The PDK used here is ASAP7 with modified .lib files: the timing, capacitance and power values were changed, while the .lef, .gds and wire RC files are unchanged. All results below are for the modified .lib, and differ from what the original PDK gives.

[src/rtl/bit_serial_alu_seq.sv]
`default_nettype none
// ============================================================================
// Module   : bit_serial_alu_seq
// Purpose  : Drives a one-bit ALU slice LSB-first over WIDTH cycles and
//            reassembles the WIDTH-bit result and final carry.
// Options  : ALU_ZERO_FLAG_EN adds a registered 'zero' output.
// Revision : 1.0 - initial release
// ============================================================================
module bit_serial_alu_seq #(
    parameter int WIDTH = 8
) (
    input  logic             clk,
    input  logic             rst_n,
    input  logic             start,
    input  logic [WIDTH-1:0] op_a,
    input  logic [WIDTH-1:0] op_b,
    input  logic [2:0]       op_s,
    input  logic             cin_init,
    output logic             alu_a,
    output logic             alu_b,
    output logic             alu_cin,
    output logic [2:0]       alu_s,
    input  logic             alu_out,
    input  logic             alu_cout,
    output logic             busy,
    output logic             done,
    output logic [WIDTH-1:0] result,
`ifdef ALU_ZERO_FLAG_EN
    output logic             zero,
`endif
    output logic             cout
);

    localparam int CNT_W = (WIDTH > 1) ? $clog2(WIDTH) : 1;
    localparam logic [CNT_W-1:0] LAST_BIT = CNT_W'(WIDTH - 1);

    typedef enum logic [1:0] {
        IDLE  = 2'd0,
        SHIFT = 2'd1,
        DONE  = 2'd2
    } state_t;

    state_t           state;
    logic [CNT_W-1:0] cnt;
    logic [WIDTH-1:0] a_sh;
    logic [WIDTH-1:0] b_sh;
    logic [WIDTH-1:0] acc;
    logic [2:0]       s_reg;
    logic             carry;
`ifdef ALU_ZERO_FLAG_EN
    logic             any_one;
`endif

    logic             in_shift;
    logic [WIDTH-1:0] acc_next;

    assign in_shift = (state == SHIFT);
    // Slice inputs are forced low outside SHIFT so the slice sees quiet inputs.
    assign alu_a    = in_shift & a_sh[0];
    assign alu_b    = in_shift & b_sh[0];
    assign alu_cin  = in_shift & carry;
    assign alu_s    = in_shift ? s_reg : 3'b000;
    assign busy     = (state != IDLE);
    assign done     = (state == DONE);
    assign acc_next = {alu_out, acc[WIDTH-1:1]};

    always_ff @(posedge clk) begin
        if (!rst_n) begin
            state  <= IDLE;
            cnt    <= '0;
            a_sh   <= '0;
            b_sh   <= '0;
            acc    <= '0;
            s_reg  <= 3'b000;
            carry  <= 1'b0;
            result <= '0;
            cout   <= 1'b0;
`ifdef ALU_ZERO_FLAG_EN
            any_one <= 1'b0;
            zero    <= 1'b0;
`endif
        end else begin
            case (state)
                IDLE: begin
                    if (start) begin
                        a_sh  <= op_a;
                        b_sh  <= op_b;
                        s_reg <= op_s;
                        carry <= cin_init;
                        cnt   <= '0;
`ifdef ALU_ZERO_FLAG_EN
                        any_one <= 1'b0;
`endif
                        state <= SHIFT;
                    end
                end
                SHIFT: begin
                    a_sh  <= a_sh >> 1;
                    b_sh  <= b_sh >> 1;
                    acc   <= acc_next;
                    carry <= alu_cout;
`ifdef ALU_ZERO_FLAG_EN
                    any_one <= any_one | alu_out;
`endif
                    if (cnt == LAST_BIT) begin
                        // The last slice bit lands straight in result.
                        result <= acc_next;
                        cout   <= alu_cout;
`ifdef ALU_ZERO_FLAG_EN
                        zero   <= ~(any_one | alu_out);
`endif
                        state  <= DONE;
                    end else begin
                        cnt <= cnt + 1'b1;
                    end
                end
                DONE: begin
                    state <= IDLE;
                end
                default: begin
                    state <= IDLE;
                end
            endcase
        end
    end

endmodule
`default_nettype wire

[config.mk]
export PLATFORM = asap7
export DESIGN_NAME = bit_serial_alu_seq
export DESIGN_NICKNAME = d
export VERILOG_FILES = /design/src/rtl/bit_serial_alu_seq.sv
export SDC_FILE = /design/constraint.sdc
export NUM_CORES = 1
export LEC_CHECK = 0
export ABC_AREA = 1
export ABC_CLOCK_PERIOD_IN_PS = 220
export BC_NLDM_LIB_FILES = /design/modified/asap7sc7p5t_AO_RVT_FF_nldm_211120.lib /design/modified/asap7sc7p5t_INVBUF_RVT_FF_nldm_220122.lib /design/modified/asap7sc7p5t_OA_RVT_FF_nldm_211120.lib /design/modified/asap7sc7p5t_SIMPLE_RVT_FF_nldm_211120.lib /design/modified/asap7sc7p5t_SEQ_RVT_FF_nldm_220123.lib
export BUFFER_PORTS_ARGS = -buffer_cell BUFx2_ASAP7_75t_R
export CAP_MARGIN = 40
export CORE_UTILIZATION = 40
export CORNER = BC
export DETAILED_ROUTE_END_ITERATION = 12
export SYNTH_ARGS = -nofsm -noshare
export SYNTH_HDL_FRONTEND = slang
export SYNTH_SLANG_ARGS = --single-unit
[constraint.sdc]
# times in ps, capacitances in fF
create_clock -name clk -period 220 [get_ports clk]
set_input_delay 0 -clock clk [delete_from_list [all_inputs] [get_ports clk]]
set_output_delay 0 -clock clk [all_outputs]
set_load 2 [all_outputs]
[asap7_excerpts/config.mk]
# Some lines of asap7/config.mk
# A value set with ?= is a default, which the design's own settings replace.
export DONT_USE_CELLS          = *x1p*_ASAP7* *xp*_ASAP7*
export DONT_USE_CELLS          += SDF* ICG*
export IO_PLACER_H             ?= M4
export IO_PLACER_V             ?= M5
export MIN_ROUTING_LAYER       ?= M2
export MIN_CLK_ROUTING_LAYER   ?= M4
export MAX_ROUTING_LAYER       ?= M7
[asap7_excerpts/tech.lef]
# Some lines of asap7/lef/asap7_tech_1x_201209.lef
LAYER M1
  TYPE ROUTING ;
  DIRECTION VERTICAL ;
  PITCH 0.036 ;
  WIDTH 0.018 ;
END M1
LAYER M2
  TYPE ROUTING ;
  DIRECTION HORIZONTAL ;
  WIDTH 0.018 ;
  PITCH 0.045 0.036 ;
END M2
LAYER M3
  TYPE ROUTING ;
  DIRECTION VERTICAL ;
  PITCH 0.036 ;
  WIDTH 0.018 ;
END M3
LAYER M4
  TYPE ROUTING ;
  DIRECTION HORIZONTAL ;
  PITCH 0.048 ;
  WIDTH 0.024 ;
END M4
LAYER M5
  TYPE ROUTING ;
  DIRECTION VERTICAL ;
  PITCH 0.048 ;
  WIDTH 0.024 ;
END M5
LAYER M6
  TYPE ROUTING ;
  DIRECTION HORIZONTAL ;
  PITCH 0.064 ;
  WIDTH 0.032 ;
END M6
LAYER M7
  TYPE ROUTING ;
  DIRECTION VERTICAL ;
  PITCH 0.064 ;
  WIDTH 0.032 ;
  TYPE ROUTING ;
  DIRECTION VERTICAL ;
END M7
# Some lines of asap7/lef/asap7sc7p5t_28_R_1x_220121a.lef
SITE asap7sc7p5t
  CLASS CORE ;
  SIZE 0.054 BY 0.270 ;
END asap7sc7p5t
[asap7_excerpts/setRC.tcl]
# Some lines of asap7/setRC.tcl
# Resistance in kohm and capacitance in fF, per um of wire. Final timing uses extracted values instead.
set_layer_rc -layer M2 -resistance 4.62311E-02 -capacitance 1.84542E-01
set_layer_rc -layer M3 -resistance 3.63251E-02 -capacitance 1.53955E-01
set_layer_rc -layer M4 -resistance 2.03083E-02 -capacitance 1.89434E-01
set_layer_rc -layer M5 -resistance 1.93005E-02 -capacitance 1.71593E-01
set_layer_rc -layer M6 -resistance 1.18619E-02 -capacitance 1.76146E-01
set_layer_rc -layer M7 -resistance 1.25311E-02 -capacitance 1.47030E-01
set_wire_rc -signal -resistance 3.23151E-02 -capacitance 1.73323E-01
set_wire_rc -clock -resistance 5.13971E-02 -capacitance 1.44549E-01
[asap7_excerpts/modified/cells.lib]
/* modified .lib: these are not the original PDK's values */
/* Excerpt of the modified library that the flow read. It holds, for a selection of cell families,
   the type with the most instances after synthesis. Some cells of the worst setup path after
   synthesis are included. Delay tables are given for some arcs of that path, cut to the rows and
   columns near its slews and loads. Of an arc's conditions, only those that set its delay on the
   path are kept. The other tables are samples, cut to their first index points. Units and nominal
   conditions, the same in each file, are given once. Other cells, attributes and tables are
   omitted. */
/* /design/modified/asap7sc7p5t_AO_RVT_FF_nldm_211120.lib (modified) */
library (asap7sc7p5t_AO_RVT_FF_nldm_211120) {
  delay_model : table_lookup;
  capacitive_load_unit (1,ff);
  leakage_power_unit : "1pW";
  time_unit : "1ps";
  voltage_unit : "1V";
  nom_voltage : 0.77;
  lu_table_template (delay_template_7x7_x1) {
    variable_1 : input_net_transition;
    variable_2 : total_output_net_capacitance;
  }
  power_lut_template (power_template_7x7_x1) {
    variable_1 : input_transition_time;
    variable_2 : total_output_net_capacitance;
  }
  cell (AO21x1_ASAP7_75t_R) {
    area : 0.08748;
    pin (Y) {
      direction : output;
      function : "(A1 * A2) + (B)";
      timing () {
        related_pin : "A1";
        timing_sense : positive_unate;
        timing_type : combinational;
        cell_fall (delay_template_7x7_x1) {
          index_1 ("10, 20, 40");
          index_2 ("0.72, 1.44");
          values ( \
            "18.742, 21.3394", \
            "22.1648, 24.7835", \
            "27.1728, 29.8504" \
          );
        }
      }
    }
    pin (A1) {
      direction : input;
      capacitance : 0.527007;
    }
    pin (A2) {
      direction : input;
      capacitance : 0.539047;
    }
    pin (B) {
      direction : input;
      capacitance : 0.539294;
    }
  }
  cell (AOI21x1_ASAP7_75t_R) {
    area : 0.11664;
    leakage_power () {
      value : 56.5548;
    }
    pin (Y) {
      direction : output;
      function : "(!A1 * !B) + (!A2 * !B)";
      timing () {
        related_pin : "B";
        timing_sense : negative_unate;
        timing_type : combinational;
        when : "(A1 * !A2)";
        cell_rise (delay_template_7x7_x1) {
          index_1 ("10, 20");
          index_2 ("0.36, 0.72, 1.44, 2.88, 5.76");
          values ( \
            "9.57954, 10.7631, 13.0455, 17.4917, 26.2695", \
            "12.0391, 13.6187, 16.4871, 21.2793, 30.0966" \
          );
        }
      }
      internal_power () {
        related_pin : "B";
        when : "(!A1 * !A2)";
        rise_power (power_template_7x7_x1) {
          index_1 ("5, 10, 20");
          index_2 ("0.36, 0.72");
          values ( \
            "0.347536, 0.352653", \
            "0.341687, 0.344526", \
            "0.34623, 0.347245" \
          );
        }
      }
    }
    pin (A1) {
      direction : input;
      capacitance : 1.05382;
    }
    pin (A2) {
      direction : input;
      capacitance : 0.926304;
    }
    pin (B) {
      direction : input;
      capacitance : 1.05538;
    }
  }
}
/* /design/modified/asap7sc7p5t_INVBUF_RVT_FF_nldm_220122.lib (modified) */
library (asap7sc7p5t_INVBUF_RVT_FF_nldm_211120) {
  lu_table_template (delay_template_7x7_x1) {
    variable_1 : input_net_transition;
    variable_2 : total_output_net_capacitance;
  }
  power_lut_template (power_template_7x7_x1) {
    variable_1 : input_transition_time;
    variable_2 : total_output_net_capacitance;
  }
  cell (BUFx3_ASAP7_75t_R) {
    area : 0.08748;
    leakage_power () {
      value : 69.1465;
    }
    pin (Y) {
      direction : output;
      function : "A";
    }
    pin (A) {
      direction : input;
      capacitance : 0.520135;
    }
  }
  cell (BUFx4f_ASAP7_75t_R) {
    area : 0.11664;
    pin (Y) {
      direction : output;
      function : "A";
      timing () {
        related_pin : "A";
        timing_sense : positive_unate;
        timing_type : combinational;
        cell_fall (delay_template_7x7_x1) {
          index_1 ("10, 20, 40");
          index_2 ("2.88, 5.76");
          values ( \
            "28.7205, 33.0616", \
            "34.7803, 39.0345", \
            "43.801, 48.3603" \
          );
        }
      }
    }
    pin (A) {
      direction : input;
      capacitance : 0.817462;
    }
  }
  cell (INVx1_ASAP7_75t_R) {
    area : 0.04374;
    leakage_power () {
      value : 19.8959;
    }
    pin (Y) {
      direction : output;
      function : "!A";
      internal_power () {
        related_pin : "A";
        rise_power (power_template_7x7_x1) {
          index_1 ("5, 10, 20");
          index_2 ("0.72, 1.44");
          values ( \
            "0.135819, 0.139881", \
            "0.130771, 0.133215", \
            "0.132534, 0.133489" \
          );
        }
      }
    }
    pin (A) {
      direction : input;
      capacitance : 0.663205;
    }
  }
  cell (INVx3_ASAP7_75t_R) {
    area : 0.0729;
    pin (Y) {
      direction : output;
      function : "!A";
      timing () {
        related_pin : "A";
        timing_sense : negative_unate;
        timing_type : combinational;
        cell_fall (delay_template_7x7_x1) {
          index_1 ("20, 40");
          index_2 ("5.76, 11.52");
          values ( \
            "17.3541, 25.0683", \
            "22.2942, 32.5739" \
          );
        }
      }
    }
    pin (A) {
      direction : input;
      capacitance : 1.90067;
    }
  }
}
/* /design/modified/asap7sc7p5t_OA_RVT_FF_nldm_211120.lib (modified) */
library (asap7sc7p5t_OA_RVT_FF_nldm_211120) {
  lu_table_template (delay_template_7x7_x1) {
    variable_1 : input_net_transition;
    variable_2 : total_output_net_capacitance;
  }
  cell (OA21x2_ASAP7_75t_R) {
    area : 0.10206;
    leakage_power () {
      value : 93.5305;
    }
    pin (Y) {
      direction : output;
      function : "(A1 * B) + (A2 * B)";
      timing () {
        related_pin : "A1";
        timing_sense : positive_unate;
        timing_type : combinational;
        cell_rise (delay_template_7x7_x1) {
          index_1 ("5, 10");
          index_2 ("1.44, 2.88, 5.76");
          values ( \
            "30.14, 35.0166, 43.3698", \
            "32.9563, 37.834, 46.1807" \
          );
        }
      }
    }
    pin (A1) {
      direction : input;
      capacitance : 0.494686;
    }
    pin (A2) {
      direction : input;
      capacitance : 0.518792;
    }
    pin (B) {
      direction : input;
      capacitance : 0.509057;
    }
  }
}
/* /design/modified/asap7sc7p5t_SIMPLE_RVT_FF_nldm_211120.lib (modified) */
library (asap7sc7p5t_SIMPLE_RVT_FF_nldm_250407) {
  lu_table_template (delay_template_7x7) {
    variable_1 : input_net_transition;
    variable_2 : total_output_net_capacitance;
  }
  cell (AND2x2_ASAP7_75t_R) {
    area : 0.08748;
    cell_leakage_power : 38.3836;
    leakage_power () {
      value : 38.3836;
    }
    pin (Y) {
      direction : output;
      function : "(A * B)";
      timing () {
        related_pin : "A";
        timing_sense : positive_unate;
        timing_type : combinational;
        cell_rise (delay_template_7x7) {
          index_1 ("5, 10, 20");
          index_2 ("1.44, 2.88, 5.76");
          values ( \
            "20.3771, 23.8663, 29.8851", \
            "21.7372, 25.2231, 31.234", \
            "24.1646, 27.6689, 33.6976" \
          );
        }
      }
    }
    pin (A) {
      direction : input;
      capacitance : 0.531595;
    }
    pin (B) {
      direction : input;
      capacitance : 0.54239;
    }
  }
  cell (NAND2x1_ASAP7_75t_R) {
    area : 0.08748;
    cell_leakage_power : 59.1485;
    leakage_power () {
      value : 59.1485;
    }
    pin (Y) {
      direction : output;
      function : "(!A) + (!B)";
      timing () {
        related_pin : "A";
        timing_sense : negative_unate;
        timing_type : combinational;
        cell_rise (delay_template_7x7) {
          index_1 ("5, 10, 20");
          index_2 ("0.72, 1.44, 2.88");
          values ( \
            "11.012, 13.8552, 19.382", \
            "13.3395, 16.1996, 21.7641", \
            "17.4579, 20.8611, 26.6449" \
          );
        }
      }
    }
    pin (A) {
      direction : input;
      capacitance : 1.11135;
    }
    pin (B) {
      direction : input;
      capacitance : 1.11297;
    }
  }
  cell (NOR2x1_ASAP7_75t_R) {
    area : 0.08748;
    cell_leakage_power : 18.3492;
    leakage_power () {
      value : 18.3492;
    }
    pin (Y) {
      direction : output;
      function : "(!A * !B)";
      timing () {
        related_pin : "A";
        timing_sense : negative_unate;
        timing_type : combinational;
        cell_rise (delay_template_7x7) {
          index_1 ("5, 10");
          index_2 ("0.72, 1.44");
          values ( \
            "12.6992, 16.2349", \
            "14.9802, 18.6288" \
          );
        }
      }
    }
    pin (A) {
      direction : input;
      capacitance : 1.08944;
    }
    pin (B) {
      direction : input;
      capacitance : 1.10419;
    }
  }
  cell (XOR2x2_ASAP7_75t_R) {
    area : 0.16038;
    cell_leakage_power : 135.639;
    leakage_power () {
      value : 135.639;
    }
    pin (Y) {
      direction : output;
      function : "(A * !B) + (!A * B)";
      timing () {
        related_pin : "A";
        timing_sense : non_unate;
        timing_type : combinational;
        cell_rise (delay_template_7x7) {
          index_1 ("5, 10, 20");
          index_2 ("1.44, 2.88, 5.76");
          values ( \
            "33.5634, 37.3197, 43.7141", \
            "35.6954, 39.4577, 45.8508", \
            "39.4032, 43.1687, 49.5658" \
          );
        }
      }
    }
    pin (A) {
      direction : input;
      capacitance : 0.736911;
    }
    pin (B) {
      direction : input;
      capacitance : 0.800488;
    }
  }
}
/* /design/modified/asap7sc7p5t_SEQ_RVT_FF_nldm_220123.lib (modified) */
library (asap7sc7p5t_SEQ_RVT_FF_nldm_220123) {
  lu_table_template (delay_template_7x7) {
    variable_1 : input_net_transition;
    variable_2 : total_output_net_capacitance;
  }
  power_lut_template (passive_power_template_7x1) {
    variable_1 : input_transition_time;
  }
  cell (DFFHQNx1_ASAP7_75t_R) {
    area : 0.2916;
    leakage_power () {
      value : 66.3071;
    }
    pin (QN) {
      direction : output;
      function : "IQN";
      timing () {
        related_pin : "CLK";
        timing_sense : non_unate;
        timing_type : rising_edge;
        cell_rise (delay_template_7x7) {
          index_1 ("5, 10, 20");
          index_2 ("0.72, 1.44");
          values ( \
            "46.9193, 51.5498", \
            "49.1056, 53.6808", \
            "52.6695, 57.3027" \
          );
        }
      }
    }
    pin (CLK) {
      direction : input;
      capacitance : 0.448929;
      internal_power () {
        when : "(!D * !QN)";
        fall_power (passive_power_template_7x1) {
          index_1 ("5, 10, 20");
          values ( \
            "0.656944, 0.651641, 0.646922" \
          );
        }
      }
    }
    pin (D) {
      direction : input;
      capacitance : 0.534361;
    }
    ff (IQN,IQNN) {
      clocked_on : "CLK";
      next_state : "!D";
    }
  }
}
(results with the modified .lib)
# Word-level counts from Yosys, hierarchy flattened

Cells that the tools add are included.

Equal/unequal tests: 6
Muxes and demuxes: 13
$add $sub $neg: 1
Reduce and logical (&&, ||, !) cells: 8
Bitwise gates (word level): 3

Operators with widths:

| kind                  | count |
|---|---|
| $pmux W8 S2           | 2 |
| $mux W8               | 2 |
| $mux W3               | 3 |
| $reduce_and A2 Y1     | 4 |
| $pmux W3 S2           | 1 |
| $mux W2               | 2 |
| $ne A2 B2 Y1 const B  | 2 |
| $pmux W2 S2           | 1 |
| $reduce_bool A2 Y1    | 2 |
| $add A3 B1 Y3 const B | 1 |
| $and A1 B1 Y1         | 3 |
| $eq A3 B3 Y1 const B  | 1 |
| $reduce_and A3 Y1     | 1 |
| $eq A2 B1 Y1 const B  | 1 |
| $eq A2 B2 Y1 const B  | 1 |
| $logic_not A2 Y1      | 1 |
| $ne A2 B1 Y1 const B  | 1 |
| $pmux W1 S2           | 1 |
| $mux W1               | 1 |

Word-level logic and storage cells: 40
Register bits: 42
Output and inout port bits: 17
Input bits: 25

# Longest topological paths before layout

Depth in word-level cells: 3
Gate-level depth with buffers: 7
Gate-level depth less buffers: 6

# Least setup slack after synthesis

Ideal clock, no wire load.

Path type: reg2reg
Start point: register state[1]
End point: register a_sh[0]
Data required time: 199.4 ps
Buffers on the path: 2
Stages on the path, launching flop included: 8
Clock period less this slack: 231.6 ps
Path slack: -11.6 ps
Arrival: 210.9 ps
Setup time: 20.6 ps
Path through: DFFHQNx1 > BUFx6f > INVx2 > AOI21x1 > INVx3 > BUFx4f > AO21x1 > AOI21x1

Longest elaborated chain between the ends: 3
Elaborated cells on any way between the ends: 6
Those cells by class: eq/ne: 2; mux: 1; reduce/logical: 3

Ends and longest elaborated chain:

| what                                                                       | line | source |
|---|---|---|
| start: declaration                                                         | 43   | `state_t state;` |
| start signal: assignment                                                   | 69   | `state <= IDLE;` |
| start signal: assignment                                                   | 94   | `state <= SHIFT;` |
| start signal: assignment                                                   | 112  | `state <= DONE;` |
| $eq A2 B1 Y1 / $logic_not A2 Y1 (equally long branches)                    | 83   | `case (state)` |
| $reduce_bool A2 Y1 (no source line) / $ne A2 B2 Y1 (equally long branches) | n/a  |  |
| $reduce_and A2 Y1 (no source line)                                         | n/a  |  |
| end signal: assignment                                                     | 86   | `a_sh <= op_a;` |
| end signal: assignment                                                     | 98   | `a_sh <= a_sh >> 1;` |
| end: declaration                                                           | 45   | `logic [WIDTH-1:0] a_sh;` |

Several ways; a longest one is shown, not always the timed one.
A chain may end at the register's enable or synchronous reset.

# Final worst setup path

Start point: register state[1]
End point: register b_sh[0]

Longest elaborated chain between the ends: 3
Elaborated cells on any way between the ends: 6
Those cells by class: eq/ne: 2; mux: 1; reduce/logical: 3

Ends and longest elaborated chain:

| what                                                                       | line | source |
|---|---|---|
| $eq A2 B1 Y1 / $logic_not A2 Y1 (equally long branches)                    | 83   |  |
| $reduce_bool A2 Y1 (no source line) / $ne A2 B2 Y1 (equally long branches) | n/a  |  |
| $reduce_and A2 Y1 (no source line)                                         | n/a  |  |
| end signal: assignment                                                     | 87   | `b_sh <= op_b;` |
| end signal: assignment                                                     | 99   | `b_sh <= b_sh >> 1;` |
| end: declaration                                                           | 46   | `logic [WIDTH-1:0] b_sh;` |

Several ways; a longest one is shown, not always the timed one.

# The excerpt's cells in the synthesized netlist

Instances and area:

| library cell    | count | total area (um2) |
|---|---|---|
| DFFHQNx1        | 41    | 11.956 |
| AOI21x1         | 35    | 4.082 |
| INVx1           | 35    | 1.531 |
| AO21x1          | 27    | 2.362 |
| AND2x2          | 16    | 1.400 |
| OA21x2          | 15    | 1.531 |
| NOR2x1          | 11    | 0.962 |
| BUFx3           | 8     | 0.700 |
| NAND2x1         | 7     | 0.612 |
| XOR2x2          | 1     | 0.160 |
| BUFx4f          | 1     | 0.117 |
| INVx3           | 1     | 0.073 |
| other types (8) | 28    | 3.222 |
| all cells       | 226   | 28.708 |

# Cell delays on the worst setup path before layout

Ideal clock, no wire load.

Path type: reg2reg
Launch clock arrival: 0.0 ps

Arc by arc:

| library cell | pins      | transitions  | slew at the input (ps) | load (fF) | cell delay (ps) | arrival at the output (ps) |
|---|---|---|---|---|---|---|
| DFFHQNx1     | CLK -> QN | rise -> rise | 0.0                    | 1.00      | 46.6            | 46.6 |
| BUFx6f       | A -> Y    | rise -> rise | 20.1                   | 5.61      | 33.5            | 80.1 |
| INVx2        | A -> Y    | rise -> fall | 18.5                   | 1.05      | 9.1             | 89.2 |
| AOI21x1      | B -> Y    | fall -> rise | 10.4                   | 4.46      | 22.5            | 111.7 |
| INVx3        | A -> Y    | rise -> fall | 39.9                   | 5.81      | 22.4            | 134.0 |
| BUFx4f       | A -> Y    | fall -> fall | 27.7                   | 5.73      | 42.6            | 176.6 |
| AO21x1       | A1 -> Y   | fall -> fall | 22.0                   | 1.05      | 23.9            | 200.5 |
| AOI21x1      | B -> Y    | fall -> rise | 11.1                   | 0.53      | 10.4            | 210.9 |

Arrival: 210.9 ps
Data required time: 199.4 ps
Path slack: -11.6 ps

(results with the modified .lib)
==> flow_metrics.env <==
export IMPL_area_growth_pct=44.3
export IMPL_ys_seq_area_share_pct=41.6
export IMPL_clkTransAtPathRegs_ps=50
export IMPL_p_total_w=0.000531
export IMPL_power_frac_clock_pct=20.8
export IMPL_finalInstanceArea_um2=41.4
export IMPL_setup_slack_ps=-58.5
export IMPL_grt_max_degree=22
export IMPL_swShare_pct=31.5
export IMPL_grt_overflow_total=0
export IMPL_synth_seq_cells=41
export IMPL_hpwlAfterDp_um=342
export IMPL_hold_viol=0
export IMPL_p_switching_w=0.000167
export IMPL_placed_area_um2=34.4
export IMPL_rsz0062_at_grt="yes"
export IMPL_die_area_um2=110
export IMPL_drt_iter0_drc=26
export IMPL_fin_cells=407
export IMPL_synth_top_area_cell="DFFHQNx1"
export IMPL_slew_violations=0
export IMPL_vias_per_cell=5.40
export IMPL_fin_crit_sh_pct=127
export IMPL_pwr_density_cell_nw_per_um2=12800
export IMPL_numClockSinks=41
export IMPL_grt_pass1_vias=2239
export IMPL_seq_power_share_pct=53.7
export IMPL_synthCells=226
export IMPL_outcome="finished, violations left"
export IMPL_numPortBuffers=41
export IMPL_cts_root_buf="BUFx2"
export IMPL_worst_setup_path_end_kind="flip-flop"
export IMPL_period_minus_slack_ps=279
export IMPL_grt_util_all_layers_pct=6.06
export IMPL_synth_cell_types=20
export IMPL_synth_async_reset_ratio_pct=0
export IMPL_dr_total_vias=2199
export IMPL_first_pass_iters=2
export IMPL_synth_ff_type="DFFHQNx1"
export IMPL_crit_arrival_ps=342
export IMPL_ant_nets=0
export IMPL_h_tree_depth=2
export IMPL_finClkSkew_ps=5.72
export IMPL_critPathMaxFanout=6
export IMPL_yosys_area_top_type_share_pct=41.6
export IMPL_finalSetupViolations=48
export IMPL_peakVddDrop_mv=2.71
export IMPL_worstMarginPinSlew_ps=67.4
export IMPL_dp_cells=333
export IMPL_syn_area_per_cell_um2=0.127
export IMPL_post_route_drc_count=0
export IMPL_ctsLongestPathBuffers=2
export IMPL_synth_fp_nets=251
export IMPL_synthTopCellsByCount="DFFHQNx1, AOI21x1, INVx1"
export IMPL_globalplace_congestion=0.511
export IMPL_critPathLaunchType="flip-flop"
export IMPL_synth_area_leaders="DFFHQNx1, AOI21x1, AO21x1"
export IMPL_drive_gt1_share_pct=51.6
export IMPL_final_net_count=369
export IMPL_start_util_pct=40.7
export IMPL_wl_um=513
export IMPL_num_rows=31
export IMPL_diodes=0
export IMPL_cts_made_buffers=5
export IMPL_netlist_area_um2=28.7
export IMPL_leakage_nw=14.0
export IMPL_crit_required_ps=284
export IMPL_critical_path_class="reg2reg"
export IMPL_max_slew_margin_rel_pct=78.9
export IMPL_n_fill_cell=381
export IMPL_pin_count=42
export IMPL_core_area_um2=70.5
export IMPL_min_path_type="in2reg"
export IMPL_drt_wirelength_per_cell_um=1.26
export IMPL_violations="setup timing"
export IMPL_power_internal_w=0.000364
export IMPL_grt_pass1_wl_um=881
export IMPL_die_width_um=10.5
export IMPL_fin_tns_setup_ps=-1684
export IMPL_die_h_um=10.5
export IMPL_ys_warn_count=1
export IMPL_pwr_share_comb_pct=25.4
export IMPL_fmax_mhz=3590
export IMPL_post_synth_top_count_cell="DFFHQNx1"
export IMPL_clk_latency_ps=77
export IMPL_largestRegisters="a_sh: 8 flops, b_sh: 8 flops, result: 8 flops"
export IMPL_tritoncts="done"
export IMPL_cap_violations=0
==> per-layer routing <==
metal  part of all wire, %  track usage (%)  up-vias  wire length (um)
M7                       0                0        -                 0
M6                       0                0        0                 0
M5                     3.3             2.07        0                17
M4                     6.0             2.09       25                31
M3                      50             12.6       73               254
M2                      41             12.6     1140               209
M1                       -                -      961                 -
==> critical path, stage by stage, from the launching register on <==
cell and delay (ps):
DFFHQNx1 70, BUFx3 41, BUFx6f 31, INVx3 9, AOI21x1 25, BUFx3 48, OA21x2 30, AOI21x1 10
==> cell usage in the layout, fill, tap and decap left out, types with 6 or more instances in the layout <==
cell / synthesis / layout
AND2x2: 16 / 15
OA21x2: 15 / 15
INVx1: 35 / 34
AOI22x1: 7 / 7
BUFx3: 8 / 18
BUFx6f: 1 / 17
AO21x1: 27 / 27
NAND2x1: 7 / 6
DFFHQNx1: 41 / 41
BUFx2: 5 / 92
NOR2x1: 11 / 7
AOI21x1: 35 / 35
==> area by class of cell <==
cell class	instances	area, um^2	share of cell area [%]
clock buffer	5	0.365	0.880
clock inverter	3	0.204	0.493
inverter	39	1.95	4.71
multi-input combinational	131	14.1	34.1
sequential	41	12.0	28.9
tap	62	1.81	4.36
timing repair buffer	124	10.9	26.4
timing repair inverter	2	0.117	0.281
==> logic make-up after synthesis <==
kind of cell | synth area share (%)
buffers and inverters | 10.8
XOR/XNOR | 0.559
AND/OR/NAND/NOR | 14.0
AO/OA/AOI/OAI | 33.0
flip-flops | 41.6
==> path summary, 6_finish.rpt <==
path / from / end / slack [ps] / depth (start not counted)
setup / recovery: state[1] / b_sh[0] / -59 / 7
hold / removal: alu_out / result[7] / 6 / 5
setup reg to reg: state[1] / b_sh[0] / -59 / 7
hold reg to reg: acc[3] / acc[3] / 50 / 1
==> stage by stage <==
step / hold WS [ps] / setup WS [ps] / utilization [%]
final: 5.59 / -58.5 / 58.8
after global routing: -0.0171 / -71.6 / 58.8
after CTS: 3.04 / -66.5 / 57.7
after detailed placement: 29.0 / -19.4 / 48.8
after global placement: 29.0 / -16.0 / 48.8
after floorplan: 2.95 / -5.76 / -
==> power groups by stage <==
stage          combinational [W]  sequential [W]  clock (W)
6_report                0.000135        0.000285   0.000111
5_1_grt                 0.000143        0.000288   0.000121
4_1_cts                 0.000131        0.000285   0.000115
3_5_place_dp            0.000106        0.000292          0
3_3_place_gp            0.000106        0.000292          0
2_1_floorplan          0.0000862        0.000292          0
==> what timing repair did <==
action	4_1_cts	5_1_grt
hold buffers	54	0
gates resized for setup	33	11
hold endpoints to repair	25	0
endpoints found under the setup margin	47	48
setup buffers	5	5
gates cloned	3	0
pin swaps	22	1
No activity file was read; power rests on OpenSTA's default activity.
